--- config.mk ---
export PLATFORM = ihp-sg13g2
export DESIGN_NAME = bf_loop_sequencer_flat
export DESIGN_NICKNAME = d
export VERILOG_FILES = /design/src/rtl/bf_seq_if.sv /design/src/rtl/bf_loop_sequencer.sv /design/src/flat_wrapper.sv
export SDC_FILE = /design/constraint.sdc
export NUM_CORES = 1
export LEC_CHECK = 0
export ABC_AREA = 1
export BUFFER_PORTS_ARGS = -buffer_cell sg13g2_buf_4
export CAP_MARGIN = 20
export CORE_AREA = 25 25 251 254
export CTS_CLUSTER_SIZE = 6
export DETAILED_ROUTE_END_ITERATION = 6
export DIE_AREA = 0 0 276 279
export GPL_TIMING_DRIVEN = 0
export MAX_ROUTING_LAYER = Metal4
export SETUP_SLACK_MARGIN = 0.15
export SLEW_MARGIN = 20
export SYNTH_ARGS = -nofsm -noshare
export SYNTH_HDL_FRONTEND = slang
export SYNTH_SLANG_ARGS = --single-unit
--- constraint.sdc ---
create_clock -name clk -period 1.6 [get_ports clk]
set_input_delay 0.24 -clock clk [delete_from_list [all_inputs] [get_ports clk]]
set_output_delay 0.24 -clock clk [all_outputs]
set_load 0.01 [all_outputs]
--- src/rtl/bf_seq_if.sv ---
`default_nettype none
// +-----------------------------------------------------------------------------
// | Module   : bf_seq_if
// | Purpose  : Fetch/execute-facing signal bundle of the loop sequencer.
// | Revision : 1.0 - initial release
// +-----------------------------------------------------------------------------
interface bf_seq_if #(
  parameter int A_WIDTH = 12,
  parameter int D_WIDTH = 8
);
  logic               step_pc;
  logic [D_WIDTH-1:0] opcode;
  logic               opcode_valid;
  logic               exec_ready;
  logic               cell_zero;
  logic [A_WIDTH-1:0] pc;
  logic               ack_out;
  logic               exec_valid;
  logic               halted;
  logic               error;
  logic [15:0]        jump_count;

  // slave: the sequencer itself; master: fetch/execute environment
  modport slave (
    input  step_pc, opcode, opcode_valid, exec_ready, cell_zero,
    output pc, ack_out, exec_valid, halted, error, jump_count
  );

  modport master (
    output step_pc, opcode, opcode_valid, exec_ready, cell_zero,
    input  pc, ack_out, exec_valid, halted, error, jump_count
  );
endinterface
`default_nettype wire

--- src/rtl/bf_loop_sequencer.sv ---
`default_nettype none
// +-----------------------------------------------------------------------------
// | Module   : bf_loop_sequencer
// | Purpose  : Program counter, '['/']' loop control, squash and halt/error
// |            detection between fetch and execute.
// | Option   : BF_SEQ_JUMP_COUNT_EN enables the saturating jump_count counter.
// | Revision : 1.0 - initial release
// +-----------------------------------------------------------------------------
module bf_loop_sequencer #(
  parameter int A_WIDTH     = 12,
  parameter int D_WIDTH     = 8,
  parameter int STACK_DEPTH = 16,
  parameter int SCAN_WIDTH  = 8
) (
  input  wire     clk,
  input  wire     reset,
  bf_seq_if.slave bus
);
  localparam int c_sp_w  = $clog2(STACK_DEPTH) + 1;
  localparam int c_idx_w = (STACK_DEPTH > 1) ? $clog2(STACK_DEPTH) : 1;

  localparam logic [D_WIDTH-1:0] c_op_halt  = '0;
  localparam logic [D_WIDTH-1:0] c_op_open  = D_WIDTH'(8'h5B);
  localparam logic [D_WIDTH-1:0] c_op_close = D_WIDTH'(8'h5D);

  typedef enum logic [1:0] {
    S_RUN   = 2'd0,
    S_SCAN  = 2'd1,
    S_HALT  = 2'd2,
    S_ERROR = 2'd3
  } state_t;

  state_t                state_q, state_d;
  logic [A_WIDTH-1:0]    pc_q, pc_d;
  logic [A_WIDTH-1:0]    op_addr_q, op_addr_d;
  logic [c_sp_w-1:0]     sp_q, sp_d;
  logic [SCAN_WIDTH-1:0] scan_q, scan_d;
  logic                  squash_q, squash_d;
  logic [A_WIDTH-1:0]    stack_q [STACK_DEPTH];

  logic                  active;
  logic                  consume;
  logic                  push;
  logic                  redirect;
  logic                  fwd;
  logic [c_idx_w-1:0]    top_idx;
  logic [A_WIDTH-1:0]    top_addr;

  assign active   = (state_q == S_RUN) || (state_q == S_SCAN);
  assign consume  = bus.opcode_valid && bus.exec_ready && active;
  assign top_idx  = c_idx_w'(sp_q - c_sp_w'(1));
  assign top_addr = stack_q[top_idx];

  always_comb begin
    state_d   = state_q;
    pc_d      = pc_q;
    op_addr_d = op_addr_q;
    sp_d      = sp_q;
    scan_d    = scan_q;
    squash_d  = squash_q;
    push      = 1'b0;
    redirect  = 1'b0;
    fwd       = 1'b0;

    if (active && bus.step_pc) begin
      op_addr_d = pc_q;
      pc_d      = pc_q + A_WIDTH'(1);
    end

    if (consume && squash_q) begin
      squash_d = 1'b0;
    end else if (consume) begin
      case (state_q)
        S_RUN: begin
          if (bus.opcode == c_op_halt) begin
            state_d = S_HALT;
          end else if (bus.opcode == c_op_open) begin
            if (bus.cell_zero) begin
              state_d = S_SCAN;
              scan_d  = SCAN_WIDTH'(1);
            end else if (sp_q == c_sp_w'(STACK_DEPTH)) begin
              state_d = S_ERROR;
            end else begin
              push = 1'b1;
              sp_d = sp_q + c_sp_w'(1);
            end
          end else if (bus.opcode == c_op_close) begin
            if (sp_q == '0) begin
              state_d = S_ERROR;
            end else if (bus.cell_zero) begin
              sp_d = sp_q - c_sp_w'(1);
            end else begin
              // The entry stays on the stack: the '[' is not re-executed,
              // the loop body restarts right after it.
              redirect = 1'b1;
              squash_d = 1'b1;
              pc_d     = top_addr + A_WIDTH'(1);
            end
          end else begin
            fwd = 1'b1;
          end
        end
        S_SCAN: begin
          if (bus.opcode == c_op_halt) begin
            state_d = S_ERROR;
          end else if (bus.opcode == c_op_open) begin
            if (scan_q == '1) state_d = S_ERROR;
            else              scan_d  = scan_q + SCAN_WIDTH'(1);
          end else if (bus.opcode == c_op_close) begin
            scan_d = scan_q - SCAN_WIDTH'(1);
            if (scan_q == SCAN_WIDTH'(1)) state_d = S_RUN;
          end
        end
        default: ;
      endcase
    end
  end

  always_ff @(posedge clk or posedge reset) begin
    if (reset) begin
      state_q   <= S_RUN;
      pc_q      <= '0;
      op_addr_q <= '0;
      sp_q      <= '0;
      scan_q    <= '0;
      squash_q  <= 1'b0;
    end else begin
      state_q   <= state_d;
      pc_q      <= pc_d;
      op_addr_q <= op_addr_d;
      sp_q      <= sp_d;
      scan_q    <= scan_d;
      squash_q  <= squash_d;
    end
  end

  // Stack contents are don't-care after reset; sp alone defines validity.
  always_ff @(posedge clk) begin
    if (push) stack_q[sp_q[c_idx_w-1:0]] <= op_addr_q;
  end

  assign bus.pc         = pc_q;
  assign bus.ack_out    = !reset && active && bus.exec_ready && !redirect;
  assign bus.exec_valid = !reset && fwd;
  assign bus.halted     = (state_q == S_HALT);
  assign bus.error      = (state_q == S_ERROR);

`ifdef BF_SEQ_JUMP_COUNT_EN
  logic [15:0] jump_count_q, jump_count_d;

  always_comb begin
    jump_count_d = jump_count_q;
    if (redirect && (jump_count_q != 16'hFFFF)) jump_count_d = jump_count_q + 16'd1;
  end

  always_ff @(posedge clk or posedge reset) begin
    if (reset) jump_count_q <= '0;
    else       jump_count_q <= jump_count_d;
  end

  assign bus.jump_count = jump_count_q;
`else
  assign bus.jump_count = 16'd0;
`endif

endmodule
`default_nettype wire
--- src/flat_wrapper.sv ---
// flat-port wrapper written by rule: the top's interface ports become plain ports
module bf_loop_sequencer_flat 
#(
  parameter int A_WIDTH     = 12,
  parameter int D_WIDTH     = 8,
  parameter int STACK_DEPTH = 16,
  parameter int SCAN_WIDTH  = 8
)
  (clk, reset, bus_step_pc, bus_opcode, bus_opcode_valid, bus_exec_ready, bus_cell_zero, bus_pc, bus_ack_out, bus_exec_valid, bus_halted, bus_error, bus_jump_count);
  bf_seq_if #(.A_WIDTH(A_WIDTH), .D_WIDTH(D_WIDTH)) bus_i ();
  input  wire clk;
  input  wire reset;
  input wire logic [$bits(bus_i.step_pc)-1:0] bus_step_pc;
  input wire logic [$bits(bus_i.opcode)-1:0] bus_opcode;
  input wire logic [$bits(bus_i.opcode_valid)-1:0] bus_opcode_valid;
  input wire logic [$bits(bus_i.exec_ready)-1:0] bus_exec_ready;
  input wire logic [$bits(bus_i.cell_zero)-1:0] bus_cell_zero;
  output wire logic [$bits(bus_i.pc)-1:0] bus_pc;
  output wire logic [$bits(bus_i.ack_out)-1:0] bus_ack_out;
  output wire logic [$bits(bus_i.exec_valid)-1:0] bus_exec_valid;
  output wire logic [$bits(bus_i.halted)-1:0] bus_halted;
  output wire logic [$bits(bus_i.error)-1:0] bus_error;
  output wire logic [$bits(bus_i.jump_count)-1:0] bus_jump_count;
  assign bus_i.step_pc = bus_step_pc;
  assign bus_i.opcode = bus_opcode;
  assign bus_i.opcode_valid = bus_opcode_valid;
  assign bus_i.exec_ready = bus_exec_ready;
  assign bus_i.cell_zero = bus_cell_zero;
  assign bus_pc = bus_i.pc;
  assign bus_ack_out = bus_i.ack_out;
  assign bus_exec_valid = bus_i.exec_valid;
  assign bus_halted = bus_i.halted;
  assign bus_error = bus_i.error;
  assign bus_jump_count = bus_i.jump_count;
  bf_loop_sequencer #(.A_WIDTH(A_WIDTH), .D_WIDTH(D_WIDTH), .STACK_DEPTH(STACK_DEPTH), .SCAN_WIDTH(SCAN_WIDTH)) u_core (.clk(clk), .reset(reset), .bus(bus_i));
endmodule
--- ihp-sg13g2_excerpts/config.mk ---
# From ihp-sg13g2/config.mk (excerpt)
# The design's config.mk overrides what is set with ?=.
export DONT_USE_CELLS += \
sg13g2_lgcp_1 \
sg13g2_sighold \
sg13g2_slgcp_1 \
sg13g2_dfrbp_2
export IO_PLACER_V ?= Metal2
export IO_PLACER_H ?= Metal3
export CORE_MARGIN ?= 17.5
export PLACE_DENSITY ?= 0.65
export MIN_ROUTING_LAYER    ?= Metal2
export MAX_ROUTING_LAYER    ?= Metal5
--- ihp-sg13g2_excerpts/tech.lef ---
# From ihp-sg13g2/lef/sg13g2_tech.lef (excerpt)
LAYER Metal2
  TYPE ROUTING ;
  DIRECTION VERTICAL ;
  PITCH 0.48 ;
  WIDTH 0.20 ;
END Metal2
LAYER Metal3
  TYPE ROUTING ;
  DIRECTION HORIZONTAL ;
  PITCH 0.42 ;
  WIDTH 0.20 ;
END Metal3
LAYER Metal4
  TYPE ROUTING ;
  DIRECTION VERTICAL ;
  PITCH 0.48 ;
  WIDTH 0.20 ;
END Metal4
LAYER Metal5
  TYPE ROUTING ;
  DIRECTION HORIZONTAL ;
  PITCH 0.42 ;
  WIDTH 0.20 ;
END Metal5
# From ihp-sg13g2/lef/sg13g2_stdcell.lef (excerpt)
SITE CoreSite
  CLASS CORE ;
  SIZE 0.48 BY 3.78 ;
END CoreSite
--- ihp-sg13g2_excerpts/setRC.tcl ---
# From ihp-sg13g2/setRC.tcl (excerpt)
# Resistance in kohm and capacitance in pF, per um of wire. Final timing uses extracted values instead.
set_layer_rc -layer Metal2 -resistance 2.53519E-03 -capacitance 1.69121E-04
set_layer_rc -layer Metal3 -resistance 1.54329E-03 -capacitance 1.82832E-04
set_layer_rc -layer Metal4 -resistance 6.31424E-04 -capacitance 1.66454E-04
set_layer_rc -layer Metal5 -resistance 6.84051E-04 -capacitance 8.57431E-05
set_wire_rc -signal -resistance 2.07259E-03 -capacitance 1.73072E-04
set_wire_rc -clock -resistance 2.48603E-03 -capacitance 1.44812E-04
--- ihp-sg13g2_excerpts/cells.lib ---
/* Parts of the Liberty data used for synthesis and timing (excerpt, values as in the source). It
   holds, for a selection of cell families, the type with the most total area after synthesis (run
   1). It also covers part of the worst setup path after synthesis (run 1). Some of that path's arcs
   have their delay table, in full. The other tables are samples, cut to their first index points.
   Everything else is left out. */
/* ihp-sg13g2/lib/sg13g2_stdcell_typ_1p20V_25C.lib */
library (sg13g2_stdcell_typ_1p20V_25C) {
  delay_model : table_lookup;
  capacitive_load_unit (1,pf);
  leakage_power_unit : "1pW";
  time_unit : "1ns";
  voltage_unit : "1V";
  input_threshold_pct_fall : 50;
  input_threshold_pct_rise : 50;
  nom_temperature : 25;
  nom_voltage : 1.2;
  output_threshold_pct_fall : 50;
  output_threshold_pct_rise : 50;
  slew_lower_threshold_pct_fall : 20;
  slew_lower_threshold_pct_rise : 20;
  slew_upper_threshold_pct_fall : 80;
  slew_upper_threshold_pct_rise : 80;
  operating_conditions (sg13g2_stdcell_typ_1p20V_25C) {
    process : 1;
    temperature : 25;
    voltage : 1.2;
  }
  power_lut_template (POWER_7x7ds1) {
    variable_1 : input_transition_time;
    variable_2 : total_output_net_capacitance;
  }
  lu_table_template (TIMING_DELAY_7x7ds1) {
    variable_1 : input_net_transition;
    variable_2 : total_output_net_capacitance;
  }
  power_lut_template (passive_POWER_7x1ds1) {
    variable_1 : input_transition_time;
  }
  cell (sg13g2_a22oi_1) {
    area : 10.8486;
    cell_leakage_power : 138.865;
    pin (Y) {
      direction : "output";
      function : "!((A1*A2)+(B1*B2))";
    }
    pin (A1) {
      direction : "input";
      capacitance : 0.00310361;
      rise_capacitance : 0.00308057;
      fall_capacitance : 0.00312665;
    }
    pin (A2) {
      direction : "input";
      capacitance : 0.00309569;
      rise_capacitance : 0.00314706;
      fall_capacitance : 0.00304433;
    }
    pin (B1) {
      direction : "input";
      capacitance : 0.00303787;
      rise_capacitance : 0.00317505;
      fall_capacitance : 0.0029007;
    }
    pin (B2) {
      direction : "input";
      capacitance : 0.00301539;
      rise_capacitance : 0.00307879;
      fall_capacitance : 0.002952;
    }
  }
  cell (sg13g2_buf_8) {
    area : 23.5872;
    pin (X) {
      direction : "output";
      function : "A";
      timing () {
        related_pin : "A";
        timing_sense : positive_unate;
        timing_type : combinational;
        cell_fall (TIMING_DELAY_7x7ds1) {
          index_1 ("0.0186, 0.0966, 0.174, 0.3294, 0.6408, 1.263, 2.5074");
          index_2 ("0.001, 0.1872, 0.312, 0.5184, 0.864, 1.44, 2.4");
          values ( \
            "0.0630408, 0.128584, 0.164302, 0.222447, 0.319423, 0.480942, 0.749679", \
            "0.100198, 0.166951, 0.202729, 0.260967, 0.357986, 0.519298, 0.787991", \
            "0.124937, 0.193854, 0.229647, 0.287936, 0.384826, 0.546217, 0.814808", \
            "0.160674, 0.234479, 0.270332, 0.328381, 0.425315, 0.58644, 0.855168", \
            "0.209615, 0.292884, 0.329405, 0.386781, 0.483137, 0.643491, 0.912004", \
            "0.270826, 0.368124, 0.405768, 0.465241, 0.5607, 0.720198, 0.98756", \
            "0.347584, 0.465706, 0.509064, 0.569767, 0.666411, 0.82741, 1.09411" \
          );
        }
      }
    }
    pin (A) {
      direction : "input";
      capacitance : 0.00856578;
      rise_capacitance : 0.00870885;
      fall_capacitance : 0.00842272;
    }
  }
  cell (sg13g2_dfrbpq_1) {
    area : 48.9888;
    cell_leakage_power : 510.516;
    pin (Q) {
      direction : "output";
      function : "IQ";
    }
    pin (CLK) {
      direction : "input";
      capacitance : 0.00276968;
      rise_capacitance : 0.00296935;
      fall_capacitance : 0.00253673;
      internal_power () {
        rise_power (passive_POWER_7x1ds1) {
          index_1 ("0.0186, 0.0966, 0.174");
          values ( \
            "0.0110468, 0.0106605, 0.0106869" \
          );
        }
      }
    }
    pin (D) {
      direction : "input";
      capacitance : 0.00141962;
      rise_capacitance : 0.00140953;
      fall_capacitance : 0.00142972;
    }
    pin (RESET_B) {
      direction : "input";
      capacitance : 0.00508666;
      rise_capacitance : 0.00509659;
      fall_capacitance : 0.00507838;
    }
    ff (IQ,IQN) {
      clear : "RESET_B'";
      clocked_on : "CLK";
      next_state : "D";
    }
  }
  cell (sg13g2_nand2_1) {
    area : 7.2576;
    cell_leakage_power : 81.2456;
    pin (Y) {
      direction : "output";
      function : "!(A*B)";
      internal_power () {
        related_pin : "B";
        rise_power (POWER_7x7ds1) {
          index_1 ("0.0186, 0.0966");
          index_2 ("0.001, 0.0234, 0.039");
          values ( \
            "0.00191815, 0.00206323, 0.00203896", \
            "0.00176814, 0.00192937, 0.00193448" \
          );
        }
      }
    }
    pin (A) {
      direction : "input";
      capacitance : 0.00288593;
      rise_capacitance : 0.00292764;
      fall_capacitance : 0.00284422;
    }
    pin (B) {
      direction : "input";
      capacitance : 0.00297812;
      rise_capacitance : 0.00309603;
      fall_capacitance : 0.0028602;
    }
  }
  cell (sg13g2_nand4_1) {
    area : 10.8864;
    pin (Y) {
      direction : "output";
      function : "!(A*B*C*D)";
      timing () {
        related_pin : "A";
        timing_sense : negative_unate;
        timing_type : combinational;
        cell_fall (TIMING_DELAY_7x7ds1) {
          index_1 ("0.0186, 0.0966, 0.174, 0.3294, 0.6408, 1.263, 2.5074");
          index_2 ("0.001, 0.0234, 0.039, 0.0648, 0.108, 0.18, 0.3");
          values ( \
            "0.0571422, 0.23621, 0.358715, 0.560983, 0.899797, 1.46363, 2.40448", \
            "0.0832838, 0.269501, 0.392465, 0.595222, 0.934148, 1.49842, 2.43911", \
            "0.101703, 0.302745, 0.426483, 0.629321, 0.968394, 1.53301, 2.47339", \
            "0.128065, 0.362824, 0.492718, 0.69756, 1.03638, 1.60097, 2.54196", \
            "0.166688, 0.458366, 0.607765, 0.829731, 1.17673, 1.74079, 2.68016", \
            "0.222943, 0.598115, 0.783269, 1.04512, 1.43144, 2.02012, 2.9652", \
            "0.306275, 0.798252, 1.03454, 1.36326, 1.83016, 2.50546, 3.51282" \
          );
        }
      }
    }
    pin (A) {
      direction : "input";
      capacitance : 0.00287103;
      rise_capacitance : 0.00290247;
      fall_capacitance : 0.00283958;
    }
    pin (B) {
      direction : "input";
      capacitance : 0.00301034;
      rise_capacitance : 0.00310698;
      fall_capacitance : 0.00291369;
    }
    pin (C) {
      direction : "input";
      capacitance : 0.00302907;
      rise_capacitance : 0.00313842;
      fall_capacitance : 0.00291972;
    }
    pin (D) {
      direction : "input";
      capacitance : 0.00299934;
      rise_capacitance : 0.00312127;
      fall_capacitance : 0.00287742;
    }
  }
  cell (sg13g2_nor3_2) {
    area : 16.3296;
    pin (Y) {
      direction : "output";
      function : "!(A+B+C)";
      timing () {
        related_pin : "C";
        timing_sense : negative_unate;
        timing_type : combinational;
        cell_rise (TIMING_DELAY_7x7ds1) {
          index_1 ("0.0186, 0.0966, 0.174, 0.3294, 0.6408, 1.263, 2.5074");
          index_2 ("0.001, 0.0468, 0.078, 0.1296, 0.216, 0.36, 0.6");
          values ( \
            "0.0462979, 0.253526, 0.390759, 0.617562, 0.997037, 1.62928, 2.68308", \
            "0.0695274, 0.282839, 0.420789, 0.648393, 1.02916, 1.66096, 2.71514", \
            "0.0837911, 0.313448, 0.451341, 0.678827, 1.05892, 1.69223, 2.74592", \
            "0.103388, 0.372808, 0.514885, 0.74282, 1.1224, 1.75539, 2.80949", \
            "0.131708, 0.469908, 0.631673, 0.872589, 1.25616, 1.88833, 2.94145", \
            "0.171893, 0.606864, 0.806901, 1.08925, 1.50625, 2.1514, 3.20189", \
            "0.229713, 0.794729, 1.05377, 1.40776, 1.91268, 2.63493, 3.73142" \
          );
        }
      }
    }
    pin (A) {
      direction : "input";
      capacitance : 0.00575969;
      rise_capacitance : 0.00569391;
      fall_capacitance : 0.00582547;
    }
    pin (B) {
      direction : "input";
      capacitance : 0.0057518;
      rise_capacitance : 0.00575015;
      fall_capacitance : 0.00575344;
    }
    pin (C) {
      direction : "input";
      capacitance : 0.00557185;
      rise_capacitance : 0.00574315;
      fall_capacitance : 0.00540054;
    }
  }
  cell (sg13g2_o21ai_1) {
    area : 9.072;
    cell_leakage_power : 126.64;
    pin (Y) {
      direction : "output";
      function : "!((A1+A2)*B1)";
    }
    pin (A1) {
      direction : "input";
      capacitance : 0.00337155;
      rise_capacitance : 0.00346418;
      fall_capacitance : 0.00327892;
    }
    pin (A2) {
      direction : "input";
      capacitance : 0.0033406;
      rise_capacitance : 0.00352754;
      fall_capacitance : 0.00315366;
    }
    pin (B1) {
      direction : "input";
      capacitance : 0.00320963;
      rise_capacitance : 0.00329962;
      fall_capacitance : 0.00311964;
    }
  }
}
The excerpt's cells in the synthesized netlist (run 1):

Instances and area
* dfrbpq_1: count 232, total area 11365.4 µm²
* nand2_1: count 319, total area 2315.2 µm²
* o21ai_1: count 221, total area 2004.9 µm²
* a22oi_1: count 73, total area 791.9 µm²
* buf_8: count 3, total area 70.8 µm²
* nand4_1: count 5, total area 54.4 µm²
* nor3_2: count 2, total area 32.7 µm²
* other types (26): count 425, total area 3550.8 µm²
* total: count 1280, total area 20186.1 µm²

Slew, load and delay along the worst setup path after synthesis (run 1):

Ideal clock, no wire load.

* kind: register to register
* clock arrival at the launching flip-flop: 0.0000 ns

Arcs
* dfrbpq_1: timing arc CLK->Q, transitions rise->fall, input slew 0.0000 ns, fanout 1, load 0.0084 pF, arc delay 0.1635 ns, output arrival 0.1635 ns
* buf_8: timing arc A->X, transitions fall->fall, input slew 0.0358 ns, fanout 7, load 0.0281 pF, arc delay 0.0808 ns, output arrival 0.2443 ns
* nor2_2: timing arc A->Y, transitions fall->rise, input slew 0.0266 ns, fanout 3, load 0.0146 pF, arc delay 0.0830 ns, output arrival 0.3272 ns
* buf_4: timing arc A->X, transitions rise->rise, input slew 0.0786 ns, fanout 10, load 0.0302 pF, arc delay 0.1271 ns, output arrival 0.4543 ns
* buf_4: timing arc A->X, transitions rise->rise, input slew 0.0488 ns, fanout 10, load 0.0293 pF, arc delay 0.1103 ns, output arrival 0.5646 ns
* nand2_1: timing arc A->Y, transitions rise->fall, input slew 0.0470 ns, fanout 1, load 0.0031 pF, arc delay 0.0480 ns, output arrival 0.6126 ns
* o21ai_1: timing arc B1->Y, transitions fall->rise, input slew 0.0357 ns, fanout 1, load 0.0030 pF, arc delay 0.0387 ns, output arrival 0.6513 ns
* nor2_1: timing arc B->Y, transitions rise->fall, input slew 0.0744 ns, fanout 1, load 0.0028 pF, arc delay 0.0429 ns, output arrival 0.6942 ns
* nand2_1: timing arc A->Y, transitions fall->rise, input slew 0.0275 ns, fanout 1, load 0.0029 pF, arc delay 0.0308 ns, output arrival 0.7250 ns
* nand2_1: timing arc A->Y, transitions rise->fall, input slew 0.0343 ns, fanout 1, load 0.0028 pF, arc delay 0.0428 ns, output arrival 0.7678 ns
* nor2b_1: timing arc A->Y, transitions fall->rise, input slew 0.0506 ns, fanout 1, load 0.0030 pF, arc delay 0.0570 ns, output arrival 0.8248 ns
* nor2_1: timing arc B->Y, transitions rise->fall, input slew 0.0499 ns, fanout 3, load 0.0118 pF, arc delay 0.0601 ns, output arrival 0.8849 ns
* nor3_2: timing arc A->Y, transitions fall->rise, input slew 0.0512 ns, fanout 3, load 0.0093 pF, arc delay 0.1175 ns, output arrival 1.0024 ns
* nand4_1: timing arc A->Y, transitions rise->fall, input slew 0.0991 ns, fanout 3, load 0.0105 pF, arc delay 0.1627 ns, output arrival 1.1651 ns
* nor3_2: timing arc C->Y, transitions fall->rise, input slew 0.1567 ns, fanout 5, load 0.0140 pF, arc delay 0.1447 ns, output arrival 1.3098 ns
* nand3_1: timing arc A->Y, transitions rise->fall, input slew 0.1398 ns, fanout 2, load 0.0058 pF, arc delay 0.1125 ns, output arrival 1.4223 ns
* nand2b_1: timing arc B->Y, transitions fall->rise, input slew 0.0911 ns, fanout 1, load 0.0029 pF, arc delay 0.0574 ns, output arrival 1.4797 ns
* nand3_1: timing arc A->Y, transitions rise->fall, input slew 0.0413 ns, fanout 1, load 0.0028 pF, arc delay 0.0628 ns, output arrival 1.5425 ns
* nand2_1: timing arc A->Y, transitions fall->rise, input slew 0.0571 ns, fanout 1, load 0.0014 pF, arc delay 0.0344 ns, output arrival 1.5770 ns

* arrival time: 1.5770 ns
* required time: 1.4829 ns
* path slack: -0.0941 ns

==> results of run 1 <==
## per-layer routing
metal,track usage,vias to the layer above
Metal3,0.125,374
Metal4,0.00197,0
Metal1,-,5272
Metal2,0.213,4914
Metal5,-,-
## sequential cells by signal, summed over array words and instances (netlist names)
register / count
u_core.squash_q: 1
u_core.scan_q: 8
u_core.stack_q: 192
u_core.bus.pc: 12
u_core.sp_q: 5
u_core.op_addr_q: 12
u_core.state_q: 2
## cell families (layout without fill, tap and decap cells)
group | Yosys count | after routing | synth area share
AOI/OAI and AO/OA | 333 | 333 | 0.157
xor gates and xnor gates | 9 | 9 | 0.00647
buffers and inverters | 176 | 460 | 0.0641
DFF | 232 | 232 | 0.563
other | 2 | 208 | 0.000719
and+or+nand+nor | 528 | 528 | 0.209
## worst max path at each step
stage,start,slack [ps],to
2_1_floorplan,u_core.sp_q[0]$_DFFE_PP0P_,-90,u_core.bus.pc[11]$_DFF_PP0_
3_3_place_gp,u_core.sp_q[1]$_DFFE_PP0P_,-660,u_core.bus.pc[11]$_DFF_PP0_
3_5_place_dp,u_core.sp_q[0]$_DFFE_PP0P_,-1260,u_core.bus.pc[11]$_DFF_PP0_
4_1_cts,u_core.sp_q[1]$_DFFE_PP0P_,-450,u_core.bus.pc[11]$_DFF_PP0_
5_1_grt,u_core.sp_q[0]$_DFFE_PP0P_,-650,u_core.bus.pc[11]$_DFF_PP0_
6_report,u_core.sp_q[0]$_DFFE_PP0P_,-500,u_core.bus.pc[6]$_DFF_PP0_
## worst register-to-register path: stages (launching register included)
cell and delay [ps]:
sg13g2_dfrbpq_1 180, sg13g2_buf_8 80, sg13g2_nor2_2 110, sg13g2_xnor2_1 120, sg13g2_buf_2 110, sg13g2_buf_8 80, sg13g2_inv_8 30, sg13g2_buf_4 70
sg13g2_nand2_1 40, sg13g2_nand3_1 110, sg13g2_nand2_2 100, sg13g2_nand2_2 110, sg13g2_nor3_2 130, sg13g2_buf_1 100, sg13g2_buf_1 60, sg13g2_buf_1 60
sg13g2_buf_2 80, sg13g2_inv_2 30, sg13g2_nor2b_2 70, sg13g2_nand2_2 60, sg13g2_xor2_1 110, sg13g2_o21ai_1 100
## layout by cell type, fill, tap and decap left out
cell / count
sg13g2_dfrbpq_1: 231
sg13g2_nor2_2: 23
sg13g2_and2_1: 2
sg13g2_dfrbpq_2: 1
sg13g2_nand2_2: 36
sg13g2_nor4_2: 4
sg13g2_nand3_1: 84
sg13g2_buf_4: 59
sg13g2_tiehi: 192
sg13g2_a21oi_2: 6
sg13g2_inv_4: 2
sg13g2_nor4_1: 5
sg13g2_nand2_1: 293
sg13g2_a221oi_1: 1
sg13g2_buf_8: 83
sg13g2_a21o_1: 3
sg13g2_inv_2: 11
sg13g2_nor2_1: 43
sg13g2_nand3b_1: 2
sg13g2_xor2_1: 2
sg13g2_buf_1: 143
sg13g2_a22oi_1: 73
sg13g2_tielo: 16
sg13g2_xnor2_1: 7
sg13g2_inv_8: 1
sg13g2_nand2b_1: 5
sg13g2_nor2b_2: 4
sg13g2_buf_16: 48
sg13g2_nand4_1: 5
sg13g2_inv_1: 63
sg13g2_a21oi_1: 29
sg13g2_nor3_1: 10
sg13g2_buf_2: 50
sg13g2_and3_1: 4
sg13g2_nor3_2: 4
sg13g2_o21ai_1: 221
sg13g2_nor2b_1: 4
## layout make-up
class | instances | area [um^2]
Fill cell | 2725 | 23500
Sequential cell | 232 | 11400
Multi-Input combinational cell | 870 | 7750
Timing Repair Buffer | 234 | 3040
Clock buffer | 49 | 2030
Tie cell | 208 | 1510
Buffer | 100 | 1410
Inverter | 76 | 455
Clock inverter | 1 | 7.26
## through the flow
stage	hold WS, ps	area, um^2	instances	util	TNS, ps
6_report	219	27600	1770	0.540	-30850
5_1_grt	191	27600	1770	0.540	-55900
4_1_cts	191	26800	1734	0.525	-18770
3_5_place_dp	282	22800	1600	0.447	-135720
3_3_place_gp	278	22200	1515	0.435	-85860
2_1_floorplan	268	21800	1486	-	-162
## timing repair
item                       in CTS  in global routing
setup endpoints to repair     219                222
pin swaps                      33                 17
resized for setup             251                 55
setup buffers                  84                 36
## power by group through the flow
stage	clock network, mW	logic (mW)	registers, mW
2_1_floorplan	0	0.0733	7.87
3_3_place_gp	0	0.0986	7.87
3_5_place_dp	0	0.105	7.87
4_1_cts	5.94	0.105	7.81
5_1_grt	6.16	0.135	7.81
6_report	5.92	0.117	7.81
==> reports/summary.json, run 1 <==
{
  "run_status": "finished, violations left",
  "violations_in_the_final_reports": "negative setup slack",
  "avgViaCountPerCell": 5.97,
  "dp.final_hpwl_um": 36300,
  "grt_setup_unrepaired": "yes",
  "grt_antenna_before_repair": 0,
  "critPathMaxStageDelay_ps": 180,
  "end_of_the_worst_register_to_register_path": "u_core.bus.pc[6]$_DFF_PP0_",
  "grt_use_total": 0.114,
  "timing.slew.headroom": 0.880,
  "critical_path.cell_chain": "buf_8 > nor2_2 > xnor2_1 > buf_2 > buf_8 > inv_8 > buf_4 > nand2_1 > nand3_1 > nand2_2 > nand2_2 > nor3_2 > buf_1 > buf_1 > buf_1 > buf_2 > inv_2 > nor2b_2 > nand2_2 > xor2_1 > o21ai_1",
  "power_share_of_the_clock_group": 0.427,
  "design.portCount": 46,
  "timing.final.crit_period_ps": 2100,
  "synth_top_cells_by_count": "sg13g2_nand2_1, sg13g2_dfrbpq_1, sg13g2_o21ai_1",
  "post-layout-total-power_mw": 13.8,
  "top_layer": "Metal4",
  "synth_seq_area_share": 0.563,
  "pins_over_their_fanout_limit": 0,
  "wl_metal2_um": 26700,
  "sequential_power_share": 0.564,
  "worst_setup_hold_path_clk_slew_ps": 20,
  "drive_above_1_share": 0.188,
  "reg2regPathDepth": 21,
  "vias": 10600,
  "worstReg2RegStart": "u_core.sp_q[0]$_DFFE_PP0P_",
  "power.static_leakage_nw": 1680,
  "std_cell_rows": 60,
  "worstSetupPathDepth": 21,
  "dr_wl_metal3_um": 20800,
  "core-area_mm2": 0.0511,
  "cts.path.max_buffers": 3,
  "diodes": 0,
  "switchingPower_mw": 1.98,
  "cts-buffers-inserted": 48,
  "grt_max_degree": 9,
  "drt-wirelength-per-cell_um": 28.3,
  "critPathTopFamily": "simple AND/OR/NAND/NOR gates",
  "clock-skew-final_ps": 7.43,
  "critical_path_required_ps": 1770,
  "netlist_area_mm2": 0.0202,
  "gpl.final_weighted_congestion": 0.628,
  "fin_ws_ps": -504,
  "metal4_wirelength_um": 2550,
  "synthesis_to_finish_area_growth_pct": 36.6,
  "cp_max_fo": 7,
  "syn_inst": 1280,
  "period_share": 1.31,
  "cts.sink_count": 232,
  "clock_tree.root_cell": "sg13g2_buf_8",
  "synthTopCellsByArea": "sg13g2_dfrbpq_1, sg13g2_nand2_1, sg13g2_o21ai_1",
  "clock.fmax_ghz": 0.475,
  "ctsHoldBuffers": 0,
  "yosys_register_bits": 232,
  "critical_path.n_buffers_inverters": 10,
  "dieHeight_um": 279,
  "synthesis.area_per_instance_um2": 15.8,
  "cp.arrival_ps": 2270,
  "power.internal_mw": 11.9,
  "first_global_vias": 10300,
  "synthDominantCellAreaShare": 0.563,
  "tritoncts": "built",
  "regToRegSetupSlack_ps": -500,
  "max_cap_violations": 0,
  "power.switching_fraction": 0.143,
  "post_synth_num_cell_types": 33,
  "yosysTopAreaCell": "sg13g2_dfrbpq_1",
  "drt-initial-drc-count": 611,
  "power.ir.vdd_worst_mv": 10.8,
  "drt_pass1_iterations": 5,
  "combPwrFrac": 0.008,
  "nNetsFinal": 1784,
  "hold-path-endpoint": "u_core.squash_q$_DFFE_PP0P_",
  "portBuffers": 29,
  "most_numerous_cell_in_the_yosys_netlist": "sg13g2_nand2_1",
  "synth_flop_cell": "sg13g2_dfrbpq_1",
  "final_antenna_net_count": 0,
  "setup_viol": 193,
  "setup.worst_path.class": "register to register",
  "final_max_slew_viol_count": 0,
  "initial_utilization": 0.395,
  "timing_hold_violations_final": 0,
  "wire_length_of_the_first_global_routing_pass_um": 73700,
  "hold_crit_start": "bus_opcode_valid",
  "tapCellCount": 0,
  "timing_worst_slew_pin_value_ps": 302,
  "placement.setup.worst_slack_ps": -1260,
  "post_detailed_route_drc_marker_count": 0,
  "detail_route.wirelength_um": 50000,
  "dieWidth_um": 276,
  "total_congestion_overflow_after_global_routing": 0,
  "end_kind": "register",
  "min_path_type": "primary input to register",
  "htree_num_levels": 3,
  "clk_latency_ps": 300,
  "cp_slowest_cell": "sg13g2_dfrbpq_1",
  "die_area_mm2": 0.0770,
  "start_kind": "register",
  "yosys_warnings": 1,
  "holdPathStages": 3,
  "cell_pwr_density_mw_per_mm2": 502
}
(Power assumes the default switching activity.)
==> run 2, diff against run 1 <==
--- a/config.mk
+++ b/config.mk
@@ -15,6 +15,7 @@
 export GPL_TIMING_DRIVEN = 0
 export MAX_ROUTING_LAYER = Metal4
 export SETUP_SLACK_MARGIN = 0.15
+export SKIP_CTS_REPAIR_TIMING = 1
 export SLEW_MARGIN = 20
 export SYNTH_ARGS = -nofsm -noshare
 export SYNTH_HDL_FRONTEND = slang
==> run 2 against run 1 <==
Routed wire length decreased by 2.8%. Setup slack worse by 39 ps. Cell count about the same. First-iteration DRC count is 8.7% lower. The flow still finishes with violations (negative setup slack). Core utilization decreased by 0.97 points. Fmax shrank 1.8%. Largest power group unchanged. Clock power about the same. Sequential power about the same. Hold slack hardly changed. Cell area is 1.8% lower.
==> reports/summary.json, run 2 (synthesis results as in run 1) <==
{
  "place.detailed.instances": 1600,
  "grt_use_total": 0.108,
  "nNetsFinal": 1785,
  "final-instance-count-excl-fill": 1771,
  "mostFrequentLayoutCell": "sg13g2_nand2_1",
  "avgViaCountPerCell": 5.87,
  "timing.slew.headroom": 0.868,
  "cts-buffers-inserted": 48,
  "globalRoutemetal4Util": 0.00112,
  "core-area_mm2": 0.0511,
  "setup.worst_path.class": "register to register",
  "setup_viol": 204,
  "final_antenna_net_count": 0,
  "cp.arrival_ps": 2320,
  "initial_utilization": 0.395,
  "timing_worst_slew_pin_value_ps": 331,
  "critPathMaxStageDelay_ps": 180,
  "die_area_mm2": 0.0770,
  "cp_slowest_cell": "sg13g2_dfrbpq_1",
  "diodes": 0,
  "final_cell_mix": "sg13g2_nand2_1, sg13g2_dfrbpq_1, sg13g2_o21ai_1",
  "fin_ws_ps": -543,
  "drive_above_1_share": 0.173,
  "drt-wirelength-per-cell_um": 27.4,
  "path_common_cell": "sg13g2_buf_8",
  "clock-skew-final_ps": 7.00,
  "cts.path.max_buffers": 3,
  "critical_path_required_ps": 1780,
  "largest_reg_flops": 192,
  "critical_path.cell_chain": "buf_8 > nor2_2 > buf_8 > buf_8 > buf_8 > buf_8 > buf_4 > buf_8 > nand2_2 > nand3_1 > a21oi_1 > o21ai_1 > buf_2 > nand4_1 > buf_2 > nor3_2 > buf_2 > nand2_2 > nand2b_1 > nand3_1 > nand2_1",
  "multi_input_comb_area_mm2": 0.00775,
  "grt-busiest-layer": "Metal2",
  "synthesis_to_finish_area_growth_pct": 34.2,
  "clk_latency_ps": 300,
  "n_fill_cell": 2785,
  "grt_setup_unrepaired": "yes",
  "layout.core_utilization": 0.530,
  "drt_pass1_iterations": 5,
  "holdPathStages": 3,
  "setup_total_negative_slack_ps": -36390,
  "place_area_mm2": 0.0228,
  "cp_max_fo": 8,
  "reg2regPathDepth": 21,
  "hold_crit_start": "bus_opcode_valid",
  "detail_route.wirelength_um": 48600,
  "period_share": 1.34,
  "gpl.final_weighted_congestion": 0.628,
  "cts.sink_count": 232,
  "end_kind": "register",
  "dr_wl_metal3_um": 20100,
  "placement.setup.worst_slack_ps": -1260,
  "tritoncts": "built",
  "max_cap_violations": 0,
  "min_path_type": "primary input to register",
  "dieWidth_um": 276,
  "start_kind": "register",
  "grt_max_degree": 9,
  "vias": 10400,
  "hold-path-endpoint": "u_core.squash_q$_DFFE_PP0P_",
  "end_of_the_worst_register_to_register_path": "u_core.bus.pc[10]$_DFF_PP0_",
  "cell_pwr_density_mw_per_mm2": 511,
  "drt-initial-drc-count": 558,
  "power.ir.vdd_worst_mv": 6.30,
  "timing_hold_violations_final": 0,
  "total_congestion_overflow_after_global_routing": 0,
  "first_global_vias": 9966,
  "clock.fmax_ghz": 0.467,
  "wire_length_of_the_first_global_routing_pass_um": 69900,
  "tapCellCount": 0,
  "wl_metal2_um": 26100,
  "htree_num_levels": 3,
  "worstReg2RegStart": "u_core.sp_q[1]$_DFFE_PP0P_",
  "clock_tree.root_cell": "sg13g2_buf_8",
  "run_status": "finished, violations left",
  "regToRegSetupSlack_ps": -540,
  "worst_setup_hold_path_clk_slew_ps": 20,
  "violations_in_the_final_reports": "negative setup slack",
  "pins_over_their_fanout_limit": 0,
  "dieHeight_um": 279,
  "design.portCount": 46,
  "grt_use_metal2": 0.198,
  "power.static_leakage_nw": 1690,
  "grt_antenna_before_repair": 0,
  "dp.final_hpwl_um": 36300,
  "std_cell_rows": 60,
  "metal4_wirelength_um": 2390,
  "portBuffers": 29,
  "grtUsagemetal3": 0.121,
  "post_detailed_route_drc_marker_count": 0,
  "sequential_cell_area_mm2": 0.0114,
  "timing.final.crit_period_ps": 2140,
  "fin_area_mm2": 0.0271,
  "final_max_slew_viol_count": 0
}
## run 2: cell types whose count changed in the layout (fill, tap and decap cells not counted), sizes merged
| cell | previous run | this run |
|---|---|---|
| buf | 383 | 384 |
## run 2: worst max path at each step
stage                          startpoint                          end  slack, ps  cells after the start
2_1_floorplan  u_core.sp_q[0]$_DFFE_PP0P_  u_core.bus.pc[11]$_DFF_PP0_        -90                     18
3_3_place_gp   u_core.sp_q[1]$_DFFE_PP0P_  u_core.bus.pc[11]$_DFF_PP0_       -660                     14
3_5_place_dp   u_core.sp_q[0]$_DFFE_PP0P_  u_core.bus.pc[11]$_DFF_PP0_      -1260                     18
4_1_cts        u_core.sp_q[0]$_DFFE_PP0P_  u_core.bus.pc[11]$_DFF_PP0_      -1280                     18
5_1_grt        u_core.sp_q[0]$_DFFE_PP0P_  u_core.bus.pc[10]$_DFF_PP0_       -690                     22
6_report       u_core.sp_q[1]$_DFFE_PP0P_  u_core.bus.pc[10]$_DFF_PP0_       -540                     21
## run 2: layout make-up
cell class	instances	share of cell area
clock buffer	49	0.0748
multi-input combinational	870	0.286
buffer	100	0.0482
sequential	232	0.420
clock inverter	1	0.000268
tie	208	0.0557
timing repair buffer	235	0.0981
inverter	76	0.0172
## run 2: per-layer routing
| layer | share of wire | up-vias |
|---|---|---|
| Metal4 | 0.049 | 0 |
| Metal3 | 0.41 | 327 |
| Metal5 | 0 | - |
| Metal2 | 0.54 | 4793 |
| Metal1 | - | 5282 |
## run 2: worst max-delay path: cells and delay by family, from the launching register on
kind	cells	cell delay, ps
AOI/OAI and AO/OA	2	160
and+or+nand+nor	9	670
buffers and inverters	10	980
DFF	1	180
## run 2: where the power goes
part,total [mW],switching (mW),internal [mW]
Clock,5.91,1.88,4.03
Combinational,0.117,0.0912,0.0253
Sequential,7.81,0,7.81
## run 2: stage by stage
step                hold slack (ps)  power (mW)
floorplan                       268        7.94
global placement                278        7.97
detailed placement              282        7.97
CTS                             179        13.9
global route                    191        14.1
finish                          219        13.8
==> run 3, diff against run 2 <==
--- a/config.mk
+++ b/config.mk
@@ -5,16 +5,16 @@
 export SDC_FILE = /design/constraint.sdc
 export NUM_CORES = 1
 export LEC_CHECK = 0
-export ABC_AREA = 1
+export ABC_AREA = 0
 export BUFFER_PORTS_ARGS = -buffer_cell sg13g2_buf_4
 export CAP_MARGIN = 20
-export CORE_AREA = 25 25 251 254
+export CORE_AREA = 25 25 257 260
+export CTS_CLUSTER_DIAMETER = 100
 export CTS_CLUSTER_SIZE = 6
 export DETAILED_ROUTE_END_ITERATION = 6
-export DIE_AREA = 0 0 276 279
+export DIE_AREA = 0 0 282 285
 export GPL_TIMING_DRIVEN = 0
 export MAX_ROUTING_LAYER = Metal4
-export SETUP_SLACK_MARGIN = 0.15
 export SKIP_CTS_REPAIR_TIMING = 1
 export SLEW_MARGIN = 20
 export SYNTH_ARGS = -nofsm -noshare
==> run 3 against run 2 <==
Largest power group unchanged. Largest cell class unchanged. Register-to-register slack better by 230 ps. Critical endpoint is now u_core.bus.pc[7]$_DFF_PP0_. Cell area up 1.6%. Sequential cell count unchanged. The run still ends with negative setup slack unresolved.
==> reports/summary.json, run 3 <==
{
  "yosys_register_bits": 232,
  "portBuffers": 29,
  "dp.final_hpwl_um": 33200,
  "clock_tree.root_cell": "sg13g2_buf_8",
  "final_max_slew_viol_count": 0,
  "pins_over_their_fanout_limit": 0,
  "clock.fmax_ghz": 0.523,
  "detail_route.wirelength_um": 45000,
  "timing.final.crit_period_ps": 1910,
  "final_antenna_net_count": 0,
  "run_status": "finished, violations left",
  "htree_num_levels": 3,
  "grt_max_degree": 9,
  "wire_length_of_the_first_global_routing_pass_um": 64800,
  "synthesis_to_finish_area_growth_pct": 29.9,
  "timing_worst_slew_pin_value_ps": 497,
  "final_cell_mix": "sg13g2_mux2_1, sg13g2_dfrbpq_1, sg13g2_tiehi",
  "drt-wirelength-per-cell_um": 34.2,
  "std_cell_rows": 61,
  "synth_seq_area_share": 0.537,
  "dieHeight_um": 285,
  "post_synth_num_cell_types": 38,
  "layout.core_utilization": 0.516,
  "gpl.final_weighted_congestion": 0.647,
  "power.static_leakage_nw": 1850,
  "metal4_wirelength_um": 1050,
  "timing.slew.headroom": 0.802,
  "max_cap_violations": 0,
  "critical_path_required_ps": 1770,
  "min_path_type": "primary input to register",
  "netlist_area_mm2": 0.0212,
  "cp_max_fo": 8,
  "power.ir.vdd_worst_mv": 12.4,
  "largest_reg_flops": 192,
  "core-area_mm2": 0.0533,
  "first_global_vias": 8348,
  "wl_metal2_um": 23400,
  "dieWidth_um": 282,
  "setup.worst_path.class": "register to register",
  "cts.path.max_buffers": 3,
  "avgViaCountPerCell": 6.11,
  "yosysTopAreaCell": "sg13g2_dfrbpq_1",
  "yosys_warnings": 1,
  "tapCellCount": 0,
  "die_area_mm2": 0.0804,
  "cts-buffers-inserted": 48,
  "synthDominantCellAreaShare": 0.537,
  "synthesis.area_per_instance_um2": 23.1,
  "synth_top_cells_by_count": "sg13g2_mux2_1, sg13g2_dfrbpq_1, sg13g2_buf_1",
  "grt_setup_unrepaired": "yes",
  "total_congestion_overflow_after_global_routing": 0,
  "initial_utilization": 0.397,
  "cts.sink_count": 232,
  "fin_ws_ps": -312,
  "place.detailed.instances": 1216,
  "cp.arrival_ps": 2080,
  "grt_use_total": 0.0985,
  "clk_latency_ps": 310,
  "post-layout-total-power_mw": 13.9,
  "design.portCount": 46,
  "cell_pwr_density_mw_per_mm2": 506,
  "vias": 8033,
  "synthTopCellsByArea": "sg13g2_dfrbpq_1, sg13g2_mux2_1, sg13g2_mux4_1",
  "critical_path.cell_chain": "buf_8 > buf_4 > buf_8 > buf_4 > buf_8 > nand4_1 > nand4_1 > nand4_1 > buf_2 > nor4_2 > buf_2 > and4_1 > a221oi_1",
  "post_detailed_route_drc_marker_count": 0,
  "critPathMaxStageDelay_ps": 210,
  "mostFrequentLayoutCell": "sg13g2_mux2_1",
  "most_numerous_cell_in_the_yosys_netlist": "sg13g2_mux2_1",
  "clock-skew-final_ps": 10.1,
  "syn_inst": 917,
  "grt_antenna_before_repair": 0,
  "start_kind": "register",
  "violations_in_the_final_reports": "negative setup slack",
  "final-instance-count-excl-fill": 1314,
  "drive_above_1_share": 0.169,
  "tritoncts": "built",
  "cp_slowest_cell": "sg13g2_nand4_1",
  "synth_flop_cell": "sg13g2_dfrbpq_1",
  "diodes": 0,
  "end_kind": "register",
  "drt-initial-drc-count": 407,
  "nNetsFinal": 1328,
  "timing_hold_violations_final": 0,
  "drt_pass1_iterations": 4,
  "period_share": 1.19,
  "setup_viol": 68,
  "worst_setup_hold_path_clk_slew_ps": 20,
  "dr_wl_metal3_um": 20500
}
-- run 3: final cells by class --
cell class,instances,area [um^2]
plain buffers,101,1320
clock buffers,49,2030
clock inverters,1,7.26
fillers,2761,25800
inverters,12,74.4
multi-input cells,567,8880
flip-flops and latches,232,11400
tie cells,208,1510
repair buffers,144,2320
-- run 3: metrics by stage --
step | instance area [um^2] | setup WS, ps | setup TNS, ps | hold WS [ps]
6_report | 27500 | -312 | -5530 | 211
5_1_grt | 27500 | -432 | -15330 | 183
4_1_cts | 25700 | -1770 | -223790 | 176
3_5_place_dp | 23600 | -1760 | -225090 | 304
3_3_place_gp | 23200 | -606 | -96970 | 301
2_1_floorplan | 22700 | -109 | -5160 | 286
-- run 3: layer usage --
metal   share of wire  vias up  global-route usage
Metal1              -     4105                   -
Metal3           0.46      155               0.120
Metal4          0.023        0             0.00144
Metal2           0.52     3773               0.169
Metal5              0        -                   -
-- run 3: critical path, delay by kind of cell, from the launching register on --
family / cells / cell delay (ps)
AOI/OAI and AO/OA: 1 / 40
buffers and inverters: 7 / 820
DFF: 1 / 190
and+or+nand+nor: 5 / 700
-- run 3: cell families after synthesis --
group / Yosys count / synth area share
compound gates: 72 / 0.0350
buf+inv: 116 / 0.0477
mux: 278 / 0.275
xor+xnor: 26 / 0.0178
other cells: 2 / 0.000685
flops: 232 / 0.537
simple gates: 191 / 0.0871
-- run 3: power breakdown --
part           internal [mW]  switching (mW)
combinational         0.0353           0.101
sequential              7.84         0.00147
clock                   4.03            1.92
total                   11.9            2.02
-- run 3: final timing paths --
kind / slack (ps) / depth (start not counted) / endpoint / startpoint
max reg2reg: -310 / 13 / u_core.bus.pc[7]$_DFF_PP0_ / u_core.sp_q[1]$_DFFE_PP0P_
min in group asynchronous: 320 / 3 / u_core.op_addr_q[11]$_DFFE_PP0P_ / reset
min reg2reg: 320 / 1 / u_core.stack_q[9][11]$_DFFE_PP_ / u_core.stack_q[9][11]$_DFFE_PP_
max: -310 / 13 / u_core.bus.pc[7]$_DFF_PP0_ / u_core.sp_q[1]$_DFFE_PP0P_
max in group asynchronous: 790 / 5 / u_core.scan_q[1]$_DFFE_PP0P_ / reset
min: 210 / 3 / u_core.squash_q$_DFFE_PP0P_ / bus_opcode_valid
